### src/rtl/serial_tx.sv
// serial_tx: parallel-in, asynchronous-serial-out frame transmitter.
// Latency: tx goes low on the acceptance edge; frame_done pulses
//    (DATA_W+2)*CLKS_PER_BIT cycles later (+CLKS_PER_BIT with parity).
// Backpressure: in_ready is low for the whole frame; in_valid/in_data are
//    ignored while busy, and at least one IDLE cycle separates frames.
//
// Ports:
//    clk        - sole clock, all state updates on posedge
//    r          - asynchronous active-low reset
//    in_valid   - producer has a word on in_data
//    in_data    - parallel word to send (DATA_W bits)
//    in_ready   - block accepts a word this cycle
//    tx         - serial line, idles high, driven from a register
//    busy       - frame in progress
//    frame_done - one-cycle pulse at the end of the stop bit
//
// Frame: start(0), DATA_W data bits LSB-first, [even parity], stop(1).
// Optional feature: define SERIAL_TX_PARITY_EN to insert the parity bit.

module serial_tx #(
   parameter int DATA_W       = 8,
   parameter int CLKS_PER_BIT = 16
) (
   input  logic              clk,
   input  logic              r,
   input  logic              in_valid,
   input  logic [DATA_W-1:0] in_data,
   output logic              in_ready,
   output logic              tx,
   output logic              busy,
   output logic              frame_done
);

   localparam int TW = $clog2(CLKS_PER_BIT);
   localparam int IW = $clog2(DATA_W);
   localparam logic [TW-1:0] TIMER_LAST = TW'(CLKS_PER_BIT - 1);
   localparam logic [IW-1:0] IDX_LAST   = IW'(DATA_W - 1);

`ifdef SERIAL_TX_PARITY_EN
   typedef enum logic [2:0] {
      S_IDLE,
      S_START,
      S_DATA,
      S_PARITY,
      S_STOP
   } state_t;
`else
   typedef enum logic [2:0] {
      S_IDLE,
      S_START,
      S_DATA,
      S_STOP
   } state_t;
`endif

   state_t            state_q, state_d;
   logic [TW-1:0]     timer_q, timer_d;
   logic [IW-1:0]     idx_q,   idx_d;
   logic [DATA_W-1:0] shreg_q, shreg_d;
   logic              tx_q,    tx_d;
   logic              ready_q, ready_d;
   logic              busy_q,  busy_d;
   logic              done_q,  done_d;
`ifdef SERIAL_TX_PARITY_EN
   // Parity is taken from the word at acceptance, since the shift
   // register no longer holds the full word once the data bits go out.
   logic              parity_q, parity_d;
`endif

   logic bit_end;

   // Last cycle of the current serial bit.
   assign bit_end = (timer_q == TIMER_LAST);

   always_comb begin
      state_d  = state_q;
      timer_d  = timer_q;
      idx_d    = idx_q;
      shreg_d  = shreg_q;
      tx_d     = tx_q;
      ready_d  = ready_q;
      busy_d   = busy_q;
      done_d   = 1'b0;
`ifdef SERIAL_TX_PARITY_EN
      parity_d = parity_q;
`endif

      case (state_q)
         S_IDLE: begin
            // Timer is held at zero so every frame starts on a clean bit.
            timer_d = '0;
            if (in_valid && ready_q) begin
               shreg_d  = in_data;
`ifdef SERIAL_TX_PARITY_EN
               parity_d = ^in_data;
`endif
               idx_d    = '0;
               state_d  = S_START;
               tx_d     = 1'b0;
               ready_d  = 1'b0;
               busy_d   = 1'b1;
            end
         end

         S_START: begin
            if (bit_end) begin
               timer_d = '0;
               idx_d   = '0;
               state_d = S_DATA;
               tx_d    = shreg_q[0];
            end else begin
               timer_d = timer_q + 1'b1;
            end
         end

         S_DATA: begin
            if (bit_end) begin
               timer_d = '0;
               shreg_d = shreg_q >> 1;
               if (idx_q == IDX_LAST) begin
`ifdef SERIAL_TX_PARITY_EN
                  state_d = S_PARITY;
                  tx_d    = parity_q;
`else
                  state_d = S_STOP;
                  tx_d    = 1'b1;
`endif
               end else begin
                  idx_d = idx_q + 1'b1;
                  // tx is registered, so present the bit that becomes
                  // bit 0 after this shift.
                  tx_d  = shreg_q[1];
               end
            end else begin
               timer_d = timer_q + 1'b1;
            end
         end

`ifdef SERIAL_TX_PARITY_EN
         S_PARITY: begin
            if (bit_end) begin
               timer_d = '0;
               state_d = S_STOP;
               tx_d    = 1'b1;
            end else begin
               timer_d = timer_q + 1'b1;
            end
         end
`endif

         S_STOP: begin
            if (bit_end) begin
               timer_d = '0;
               idx_d   = '0;
               state_d = S_IDLE;
               tx_d    = 1'b1;
               ready_d = 1'b1;
               busy_d  = 1'b0;
               done_d  = 1'b1;
            end else begin
               timer_d = timer_q + 1'b1;
            end
         end

         default: begin
            timer_d = '0;
            idx_d   = '0;
            state_d = S_IDLE;
            tx_d    = 1'b1;
            ready_d = 1'b1;
            busy_d  = 1'b0;
         end
      endcase
   end

   always_ff @(posedge clk or negedge r) begin
      if (!r) begin
         state_q  <= S_IDLE;
         timer_q  <= '0;
         idx_q    <= '0;
         shreg_q  <= '0;
         tx_q     <= 1'b1;
         ready_q  <= 1'b1;
         busy_q   <= 1'b0;
         done_q   <= 1'b0;
`ifdef SERIAL_TX_PARITY_EN
         parity_q <= 1'b0;
`endif
      end else begin
         state_q  <= state_d;
         timer_q  <= timer_d;
         idx_q    <= idx_d;
         shreg_q  <= shreg_d;
         tx_q     <= tx_d;
         ready_q  <= ready_d;
         busy_q   <= busy_d;
         done_q   <= done_d;
`ifdef SERIAL_TX_PARITY_EN
         parity_q <= parity_d;
`endif
      end
   end

   assign tx         = tx_q;
   assign in_ready   = ready_q;
   assign busy       = busy_q;
   assign frame_done = done_q;

endmodule

### config.mk
export PLATFORM = ihp-sg13g2
export DESIGN_NAME = serial_tx
export DESIGN_NICKNAME = d
export VERILOG_FILES = /design/src/rtl/serial_tx.sv
export SDC_FILE = /design/constraint.sdc
export NUM_CORES = 1
export LEC_CHECK = 0
export ABC_CLOCK_PERIOD_IN_PS = 1320
export BUFFER_PORTS_ARGS = -buffer_cell sg13g2_buf_4
export CAP_MARGIN = 40
export CELL_PAD_IN_SITES_DETAIL_PLACEMENT = 2
export CELL_PAD_IN_SITES_GLOBAL_PLACEMENT = 2
export CORE_UTILIZATION = 39
export DETAILED_ROUTE_END_ITERATION = 7
export PLACE_DENSITY = 0.76
export RECOVER_POWER = 100
export SLEW_MARGIN = 20
export SYNTH_ARGS = -nofsm -noshare
export SYNTH_HDL_FRONTEND = slang
export SYNTH_SLANG_ARGS = --single-unit
### constraint.sdc
create_clock -name clk -period 1.32 [get_ports clk]
set_clock_uncertainty 0.2 [all_clocks]
set_input_delay 0.264 -clock clk [delete_from_list [all_inputs] [get_ports clk]]
set_output_delay 0.264 -clock clk [all_outputs]
set_load 0.1 [all_outputs]
== Word-level counts from Yosys, hierarchy flattened ==
Index checks and enable logic that the tools add are counted.
Widths: inputs -> output; s select.

* Register bits after elaboration: 22
* Logic and storage cells: 61
* Output and inout port bits: 4
* Bits of input ports: 11

* Equal/unequal tests: 12
* Multiplexer cells: 27
* Bitwise operators: 1
* Add/sub/neg operators: 2
* Reductions and logical operators: 11

{| class="wikitable"
|+ Operator list
! cell !! count
|-
| $mux 3 || 8
|-
| $mux 8 || 2
|-
| $pmux 8 s2 || 1
|-
| $ne 2x2->1 const B || 6
|-
| $pmux 3 s4 || 1
|-
| $mux 1 || 9
|-
| $pmux 3 s3 || 1
|-
| $mux 4 || 2
|-
| $reduce_and 4->1 || 2
|-
| $eq 3x2->1 const B || 2
|-
| $pmux 1 s3 || 2
|-
| $reduce_and 3->1 || 2
|-
| $reduce_and 5->1 || 1
|-
| $add 4x1->4 const B || 1
|-
| $eq 4x4->1 const B || 1
|-
| $pmux 1 s4 || 1
|-
| $reduce_or 2->1 || 2
|-
| $add 3x1->3 const B || 1
|-
| $eq 3x1->1 const B || 1
|-
| $eq 3x3->1 const B || 1
|-
| $logic_not 3->1 || 1
|-
| $reduce_or 3->1 || 1
|-
| $ne 2x1->1 const B || 1
|-
| $reduce_bool 2->1 || 1
|-
| 2 further kinds || 2
|}

== Longest topological paths before layout ==
Gate-level depths: netlist (run 1).

* Word-level depth: 4
* Gate-level depth with buffers: 6
* Gate-level depth less buffers: 4

== Least setup slack after synthesis (run 1) ==
OpenSTA, ideal clock, no wires.

* Kind: input to register
* Start point: input port in_valid
* End point: register shreg_q[0]
* Buffers on the path: 0
* Required time: 0.998 ns
* Setup time: 0.122 ns
* Stages on the path: 4
* Data arrival time: 0.743 ns
* Path slack: 0.256 ns
* Cell sequence: nor2b_1 -> nand2_2 -> nand2_2 -> mux2_1

* Cells in the longest elaborated chain, start to end: 3

{| class="wikitable"
|+ RTL lines
! element !! RTL line !! text
|-
| start: declaration || 26 || <nowiki>input logic in_valid,</nowiki>
|-
| $logic_and 1x1->1 || 92 || <nowiki>if (in_valid && ready_q) begin</nowiki>
|-
| $ne 2x2->1 (no source line) || - ||
|-
| $reduce_and 3->1 (no source line) || - ||
|-
| end signal: assignment || 193 || <nowiki>shreg_q <= shreg_d;</nowiki>
|-
| end: declaration || 59 || <nowiki>logic [DATA_W-1:0] shreg_q, shreg_d;</nowiki>
|}

No other way between the ends.
A chain may end at the register's enable or synchronous reset.

== Worst setup path in the final report (run 1) ==
* Start point: register state_q[0]
* End point: register shreg_q[5]

* Cells in the longest elaborated chain, start to end: 3
* Elaborated cells on any way between the ends: 7
* Classes of those cells: eq/ne: 3; mux: 1; reduce/logical: 3

{| class="wikitable"
|+ RTL lines
! element !! RTL line !! text
|-
| start: declaration || 56 || <nowiki>state_t state_q, state_d;</nowiki>
|-
| start signal: assignment || 190 || <nowiki>state_q <= state_d;</nowiki>
|-
| $eq 3x2->1 / $logic_not 3->1 (equally long branches) || 88 || <nowiki>case (state_q)</nowiki>
|-
| $ne 2x2->1 (no source line) / $reduce_bool 2->1 (equally long branches) || - ||
|-
| $reduce_and 3->1 (no source line) || - ||
|}

Parallel ways exist; a longest one is shown, timed or not.

==> metrics.cfg, run 1 <==
[synthesis]
ys_types = 22
syn-cell-area_mm2 = 0.00183
syn_inst = 86
synth_fp_nets = 97
yosysWarnings = 1
synth_xor_area_share_pct = 3.18
synth_comb_area_leader = multiplexers
synth-compound-area-share_pct = 6.26
synth_seq_cells = 21
post_synth.cell_area_avg_um2 = 21.2
yosys.area_share.simple_pct = 12.1
yosysSeqAreaShare_pct = 56.3
synthMuxAreaShare_pct = 18.6
synthFlopType = dfrbpq_1

[clock_tree]
cts_buffers = 5
holdBufCountCts = 0
h-tree-depth = 2
clockRootBuffer = buf_2
cts_tree = done
clk-insertion-delay-late_ps = 200
cts.clk_slew.worst_paths_ps = 70
cts_resized = 0
clk_path_buf_depth = 2
cts_setup_buffers = 0
clock-sinks = 21

[run_status]
outcome = completed

[floorplanning]
rows = 17
die_width_um = 103
core_area_mm2 = 0.00438
dieArea_mm2 = 0.0107
initial_core_util_pct = 41.7
num_io_pins = 15
n_tap_cell = 0
die_y_um = 103

[cells_and_area]
stdcell_count = 113
fin_nets = 123
final_util_pct = 47.4
area_delta_synth_final_pct = 13.7
diodes = 0
fillers = 272
drive_gt1_share_pct = 26.5

[worst_hold_path]
hold_class = input port to register

[place]
pre_cts_ws_ps = 145
post-dp-hpwl_um = 2270
gp_congestion = 0.504
dp_cells = 105
port_buffers = 14

[worst_setup_path]
cp-end-kind = register
crit_required_ps = 1200
crit_path_start_kind = register
worst_ep_arrival_time_ps = 1060
crit_type = register to register
worstPathMaxFanout = 7

[sta]
period_share_pct = 88.8
worst_pin_slew_ps = 231
period_minus_slack_ps = 1170
finalSetupViolCount = 0
fin_ws_ps = 148
drv_slew = 0
rsz0062_at_grt = false
fmax_mhz = 853
finalSetupTns_ps = 0
relSlewSlack_pct = 90.8
hold_viol = 0
drv_fanout = 0

[detailed_routing]
wl_um = 2930
firstDrtPassIters = 2
drt-initial-drc-count = 23
drc = 0
antenna_left = 0
via_count = 671
wire_per_inst_um = 25.9
viasPerCell = 5.94

[power_and_ir_drop]
p_per_area_mw_per_mm2 = 526
total_power_w = 0.00109
ir_worst_vdd_v = 0.00372
power.leakage_nw = 153

[global_routing]
antenna_found_initial = 0
grt_pass1_vias = 769
track_usage_pct = 4.26
grt-ovfl-total = 0
grt_max_degree = 9
grt_pass1_wl_um = 4850

[job]
maxCapViolCount = 0

## critical path, cell delays in order, from the launching register on
cell and delay (ps):
dfrbpq_1 250, nor2_2 180, nand2_1 120, nand2_2 130, mux2_1 190
## per-stage QoR
step / instance area [µm²] / hold slack (ps)
global route: 2080 / 22.3
finish: 2080 / 42.0
detailed placement: 2050 / 84.7
floorplan: 1830 / 66.4
CTS: 2120 / 35.7
global placement: 2050 / 84.2
## layout make-up
| type | count | area (µm²) | area share (%) |
|---|---|---|---|
| Sequential cell | 21 | 1030 | 49.5 |
| Multi-Input combinational cell | 58 | 728 | 35.0 |
| Timing Repair Buffer | 21 | 232 | 11.2 |
| Clock buffer | 5 | 45.4 | 2.18 |
| Inverter | 5 | 27.2 | 1.31 |
| Clock inverter | 3 | 16.3 | 0.786 |
## placed cells by master, fill, tap and decap left out, types with 2 or more instances in the layout
cell	n
a21oi_1	3
buf_1	7
buf_2	9
buf_4	10
dfrbpq_1	21
inv_1	8
mux2_1	12
mux2_2	6
nand2_1	4
nand2_2	2
nand2b_1	2
nand3_1	4
nor2_1	6
o21ai_1	8
xor2_1	3
## Yosys cell counts, drive strengths merged, types with 2 or more instances
cell	count	area share (%)
nand3	4	2.0
xor2	3	2.4
buf	2	2.1
nor2b	2	1.2
a21oi	3	1.5
dfrbpq	21	56
nand2	6	3.0
nor2	7	3.0
mux2	18	19
inv	5	1.5
o21ai	8	4.0
nand2b	2	0.99
## path summary, 6_finish.rpt
path                             from    endpoint  slack, ps  cells after the start
setup / recovery           state_q[0]  shreg_q[5]        150                      4
hold / removal             in_data[7]  shreg_q[7]         40                      3
setup reg to reg           state_q[0]  shreg_q[5]        150                      4
hold reg to reg            shreg_q[7]  shreg_q[7]        100                      2
max in group asynchronous           r  shreg_q[1]        410                      2
min in group asynchronous           r  shreg_q[6]        210                      1
## layer usage
layer / GRT usage, % / vias to the layer above / wire length (µm)
Metal5: 0 / - / 0
Metal4: 0 / 0 / 12
Metal3: 7.47 / 4 / 1390
Metal2: 9.84 / 304 / 1530
Metal1: - / 363 / -
## where the power goes
group / switching [W] / internal, W
sequential: 0 / 0.000834
combinational: 0.0000126 / 0.0000205
clock: 0.000142 / 0.0000827
total: 0.000155 / 0.000937
## logic make-up (layout without fill, tap and decap cells)
group	count (synthesis)	in the layout
xor+xnor	4	4
buf+inv	7	34
flops	21	21
mux	18	18
simple gates	24	24
compound gates	12	12
## flip-flops by register name, indices dropped and copies added, names as in the netlist
| name | count |
|---|---|
| idx_q | 3 |
| in_ready | 1 |
| state_q | 2 |
| tx | 1 |
| timer_q | 4 |
| frame_done | 1 |
| shreg_q | 8 |
| busy | 1 |
(Power assumes the default switching activity.)
==> inputs of run 2 (changes only) <==
CORE_UTILIZATION = 35   (was 39)
PLACE_DENSITY = 0.68   (was 0.76)
==> metrics.cfg, run 2 (synthesis gave the netlist of run 1 again) <==
[clock_tree]
h-tree-depth = 2  ; unchanged
cts.clk_slew.worst_paths_ps = 50  ; -20 ps
holdBufCountCts = 0  ; unchanged
cts_setup_buffers = 0  ; unchanged
clockRootBuffer = buf_4
cts_tree = done
cts_buffers = 5  ; unchanged
clock-sinks = 21  ; unchanged
clk_path_buf_depth = 2  ; unchanged
cts_resized = 0  ; unchanged
clk-insertion-delay-late_ps = 190  ; about the same

[detailed_routing]
via_count = 661  ; -1.5%
viasPerCell = 5.90  ; -0.61%
firstDrtPassIters = 2  ; unchanged
wire_per_inst_um = 27.1  ; +4.6%
wl_um = 3040  ; +3.7%
drc = 0  ; unchanged
antenna_left = 0  ; unchanged
drt-initial-drc-count = 47  ; +100%

[floorplanning]
die_width_um = 107  ; +3.7%
core_area_mm2 = 0.00487  ; +11%
dieArea_mm2 = 0.0115  ; +7.5%
initial_core_util_pct = 37.5  ; -4.2 points
die_y_um = 107  ; +3.7%
n_tap_cell = 0  ; unchanged
rows = 18  ; +1
num_io_pins = 15  ; unchanged

[place]
post-dp-hpwl_um = 2310  ; +1.8%
port_buffers = 14  ; unchanged
gp_congestion = 0.490  ; -2.6%
placed_area_mm2 = 0.00204  ; -0.53%

[cells_and_area]
drive_gt1_share_pct = 25.9  ; -0.66 points
fin_nets = 122  ; -0.81%
layout_commonest_cell = dfrbpq_1
mostFrequentLayoutCells = dfrbpq_1, buf_4, mux2_1
final_util_pct = 43.1  ; -4.4 points
top_register = shreg_q
fin_area_mm2 = 0.00210  ; +0.87%
multiInputGateArea_um2 = 728  ; unchanged
regArea_mm2 = 0.00103  ; unchanged
fillers = 319  ; +17%
largest_register_ffs = 8  ; unchanged
area_delta_synth_final_pct = 14.7
reg.largest.list = shreg_q (8), timer_q (4), idx_q (3)
diodes = 0  ; unchanged

[worst_setup_path]
worstPathMaxFanout = 1  ; -6
path_cells = buf_1
cp-end-kind = primary output
path_buf_inv = 1  ; +1
cp.depth = 1  ; -3
crit_path_start_kind = register
worst_ep_arrival_time_ps = 720  ; -340 ps
critPathTopFamily = buffers and inverters
cp_slowest_cell = buf_1
crit_type = register to primary output
crit_required_ps = 860  ; -340 ps
reg2reg_depth = 3  ; -1
slowest_delay_ps = 340  ; +90 ps

[run_status]
outcome = completed

[power_and_ir_drop]
p_per_area_mw_per_mm2 = 561  ; +6.7%
ir_worst_vdd_v = 0.00186  ; -50%
total_power_w = 0.00118  ; +7.6%
power.leakage_nw = 180  ; +18%

[sta]
rsz0062_at_grt = false
relSlewSlack_pct = 83.0  ; -7.8 points
fmax_mhz = 847  ; -0.66%
period_share_pct = 89.4  ; +0.59 points
drv_slew = 0  ; unchanged
worst_pin_slew_ps = 426  ; +195 ps
hold-worst-slack_ps = 48.1  ; +6.03 ps
period_minus_slack_ps = 1180  ; +7.83 ps
finalSetupTns_ps = 0  ; unchanged
finalSetupViolCount = 0  ; unchanged
hold_viol = 0  ; unchanged
drv_fanout = 0  ; unchanged

[job]
maxCapViolCount = 0  ; unchanged

[global_routing]
grt_pass1_wl_um = 5080  ; +4.9%
antenna_found_initial = 0  ; unchanged
grt-ovfl-total = 0  ; unchanged
grt_pass1_vias = 778  ; +1.2%
grt_max_degree = 9  ; unchanged
track_usage_pct = 4.30  ; +0.038 points

[worst_hold_path]
min_path_cells = 3  ; unchanged
hold_class = input port to register

-- run 2: cell count changes in the layout (fill, tap and decap cells not counted), sizes merged --
cell,before,now
buf,26,25
-- run 2: metal layers --
layer	GRT usage, %	wire, µm	share of wire [%]
Metal2	11.1	1680	55
Metal3	6.65	1360	45
Metal4	0	0	0
Metal5	0	0	0
-- run 2: power by group --
part	switching [W]	internal [W]
sequential	0	0.000840
combinational	0.0000126	0.0000210
clock	0.000155	0.000147
total	0.000168	0.00101
-- run 2: layout make-up --
cell class                 instances  area share [%]
clock buffer                       5            3.46
clock inverter                     3           0.779
inverter                           5            1.30
multi-input combinational         58            34.7
sequential                        21            49.1
timing repair buffer              20            10.6
-- run 2: per-stage QoR --
stage / setup slack (ps) / cells
3_3_place_gp: 155 / 104
5_1_grt: 42.4 / 112
3_5_place_dp: 142 / 104
6_report: 140 / 112
2_1_floorplan: 256 / 86
4_1_cts: 145 / 112
-- run 2: tightest hold or removal path, delay by kind of cell --
kind,cells,cell delay (ps)
buffers and inverters,2,90
AO/OA/AOI/OAI,1,60
-- run 2: worst paths after layout --
path | from | end | slack [ps]
max | frame_done | frame_done | 140
min | in_data[7] | shreg_q[7] | 50
max reg2reg | state_q[1] | state_q[0] | 140
min reg2reg | idx_q[1] | idx_q[1] | 110
max in group asynchronous | r | busy | 480
min in group asynchronous | r | shreg_q[5] | 130
==> inputs of run 3 (changes only) <==
CORE_ASPECT_RATIO = 1.2   (was not set)
==> metrics.cfg, run 3 (synthesis gave the netlist of run 1 again) <==
[power_and_ir_drop]
power.leakage_nw = 184  ; +2.1%
ir_worst_vdd_v = 0.00396  ; +110%
p_per_area_mw_per_mm2 = 559  ; -0.27%

[floorplanning]
dieArea_mm2 = 0.0115  ; +0.18%
rows = 20  ; +2
initial_core_util_pct = 37.0  ; -0.52 points
n_tap_cell = 0  ; unchanged
core_area_mm2 = 0.00494  ; +1.4%
die_width_um = 101  ; -5.9%
num_io_pins = 15  ; unchanged
die_y_um = 114  ; +6.4%

[worst_setup_path]
worst_ep_arrival_time_ps = 1050  ; +330 ps
crit_type = register to register
worstPathMaxFanout = 8  ; +7
cp_slowest_cell = dfrbpq_1
crit_required_ps = 1200  ; +340 ps
rrSetupSlack_ps = 150  ; about the same
cp-end-kind = register
path_cells = nor2_2 -> nand2_1 -> nand2_2 -> mux2_1
slowest_delay_ps = 260  ; -80 ps
crit_path_start_kind = register

[cells_and_area]
largest_register_ffs = 8  ; unchanged
fillers = 326  ; +2.2%
fin_nets = 121  ; -0.82%
mostFrequentLayoutCells = dfrbpq_1, buf_4, mux2_1
layout_commonest_cell = dfrbpq_1
area_delta_synth_final_pct = 14.8  ; about the same
drive_gt1_share_pct = 26.1  ; +0.23 points
regArea_mm2 = 0.00103  ; unchanged
reg.largest.list = shreg_q (8), timer_q (4), idx_q (3)
multiInputGateArea_um2 = 728  ; unchanged
diodes = 0  ; unchanged
top_register = shreg_q
final_util_pct = 42.5  ; -0.56 points

[sta]
fmax_mhz = 851  ; +0.48%
relSlewSlack_pct = 83.1  ; about the same
finalSetupTns_ps = 0  ; unchanged
drv_slew = 0  ; unchanged
period_minus_slack_ps = 1170  ; -5.68 ps
period_share_pct = 89.0  ; -0.43 points
hold_viol = 0  ; unchanged
drv_fanout = 0  ; unchanged
finalSetupViolCount = 0  ; unchanged
worst_pin_slew_ps = 424  ; -1.52 ps
rsz0062_at_grt = false

[detailed_routing]
routed-wl-metal4_um = 47  ; +47 µm
drc = 0  ; unchanged
wl_metal2_um = 1580  ; -5.7%
wire_per_inst_um = 26.8  ; -1.1%
drt-initial-drc-count = 42  ; -11%
wl_um = 2980  ; -1.9%
route.metal3.wl_um = 1350  ; -0.81%
firstDrtPassIters = 4  ; +2
viasPerCell = 6.10  ; +3.3%
via_count = 677  ; +2.4%
antenna_left = 0  ; unchanged

[global_routing]
grt_pass1_vias = 784  ; +0.77%
grt-ovfl-total = 0  ; unchanged
grt_pass1_wl_um = 4860  ; -4.4%
grt_max_degree = 9  ; unchanged
track_usage_pct = 4.15  ; -0.15 points
antenna_found_initial = 0  ; unchanged

[clock_tree]
cts_setup_buffers = 0  ; unchanged
clk-insertion-delay-late_ps = 190  ; about the same
clockRootBuffer = buf_4
clk_path_buf_depth = 2  ; unchanged
h-tree-depth = 2  ; unchanged
clock-sinks = 21  ; unchanged
holdBufCountCts = 0  ; unchanged
cts_resized = 0  ; unchanged
cts_buffers = 5  ; unchanged
cts.clk_slew.worst_paths_ps = 50  ; about the same
cts_tree = done

[place]
gp_congestion = 0.492  ; +0.41%
port_buffers = 14  ; unchanged
post-dp-hpwl_um = 2230  ; -3.6%

[job]
maxCapViolCount = 0  ; unchanged

[worst_hold_path]
hold_class = input port to register

[run_status]
outcome = completed

==> run 3: cell types whose count changed in the layout (fill, tap and decap cells not counted) <==
cell / before / now
buf_1: 7 / 6
buf_4: 15 / 14
buf_8: 0 / 1
==> run 3: report_power, final <==
group          switching (W)  internal (W)
Combinational      0.0000127     0.0000205
Sequential                 0      0.000840
Clock               0.000154      0.000147
Total               0.000166       0.00101
==> run 3: layout make-up <==
cell class | count | share of cell area, %
sequential | 21 | 49.0
multi-input combinational | 58 | 34.7
timing repair buffer | 19 | 10.7
clock buffer | 5 | 3.46
inverter | 5 | 1.30
clock inverter | 3 | 0.779
==> run 3: final timing paths <==
kind | from | cells past startpoint | end
worst max-delay path | state_q[1] | 4 | shreg_q[1]
worst min-delay path | in_data[7] | 3 | shreg_q[7]
worst max register to register | state_q[1] | 4 | shreg_q[1]
worst min register to register | idx_q[1] | 2 | idx_q[1]
max in group asynchronous | r | 2 | shreg_q[1]
min in group asynchronous | r | 1 | busy
==> run 3: critical path: cells and delay by family (launching register included) <==
family,cells,cell delay [ps]
simple gates,3,410
flops,1,260
mux,1,180
==> run 3: metrics by stage <==
stage	hold WS [ps]	power, W	cell area (µm²)	std cells	setup WS [ps]
6_report	52.4	0.00117	2100	111	146
5_1_grt	48.6	0.00121	2100	111	41.8
4_1_cts	47.4	0.00119	2140	111	147
3_5_place_dp	96.9	0.000886	2050	103	146
3_3_place_gp	89.0	0.000885	2050	103	156
2_1_floorplan	66.4	0.000859	1830	86	256
==> run 3: per-layer routing <==
layer   share of wire, %  track usage, %  vias up
Metal1                 -               -      361
Metal3                45            5.98        2
Metal2                53            11.6      314
Metal4               1.6               0        0
Metal5                 0               0        -
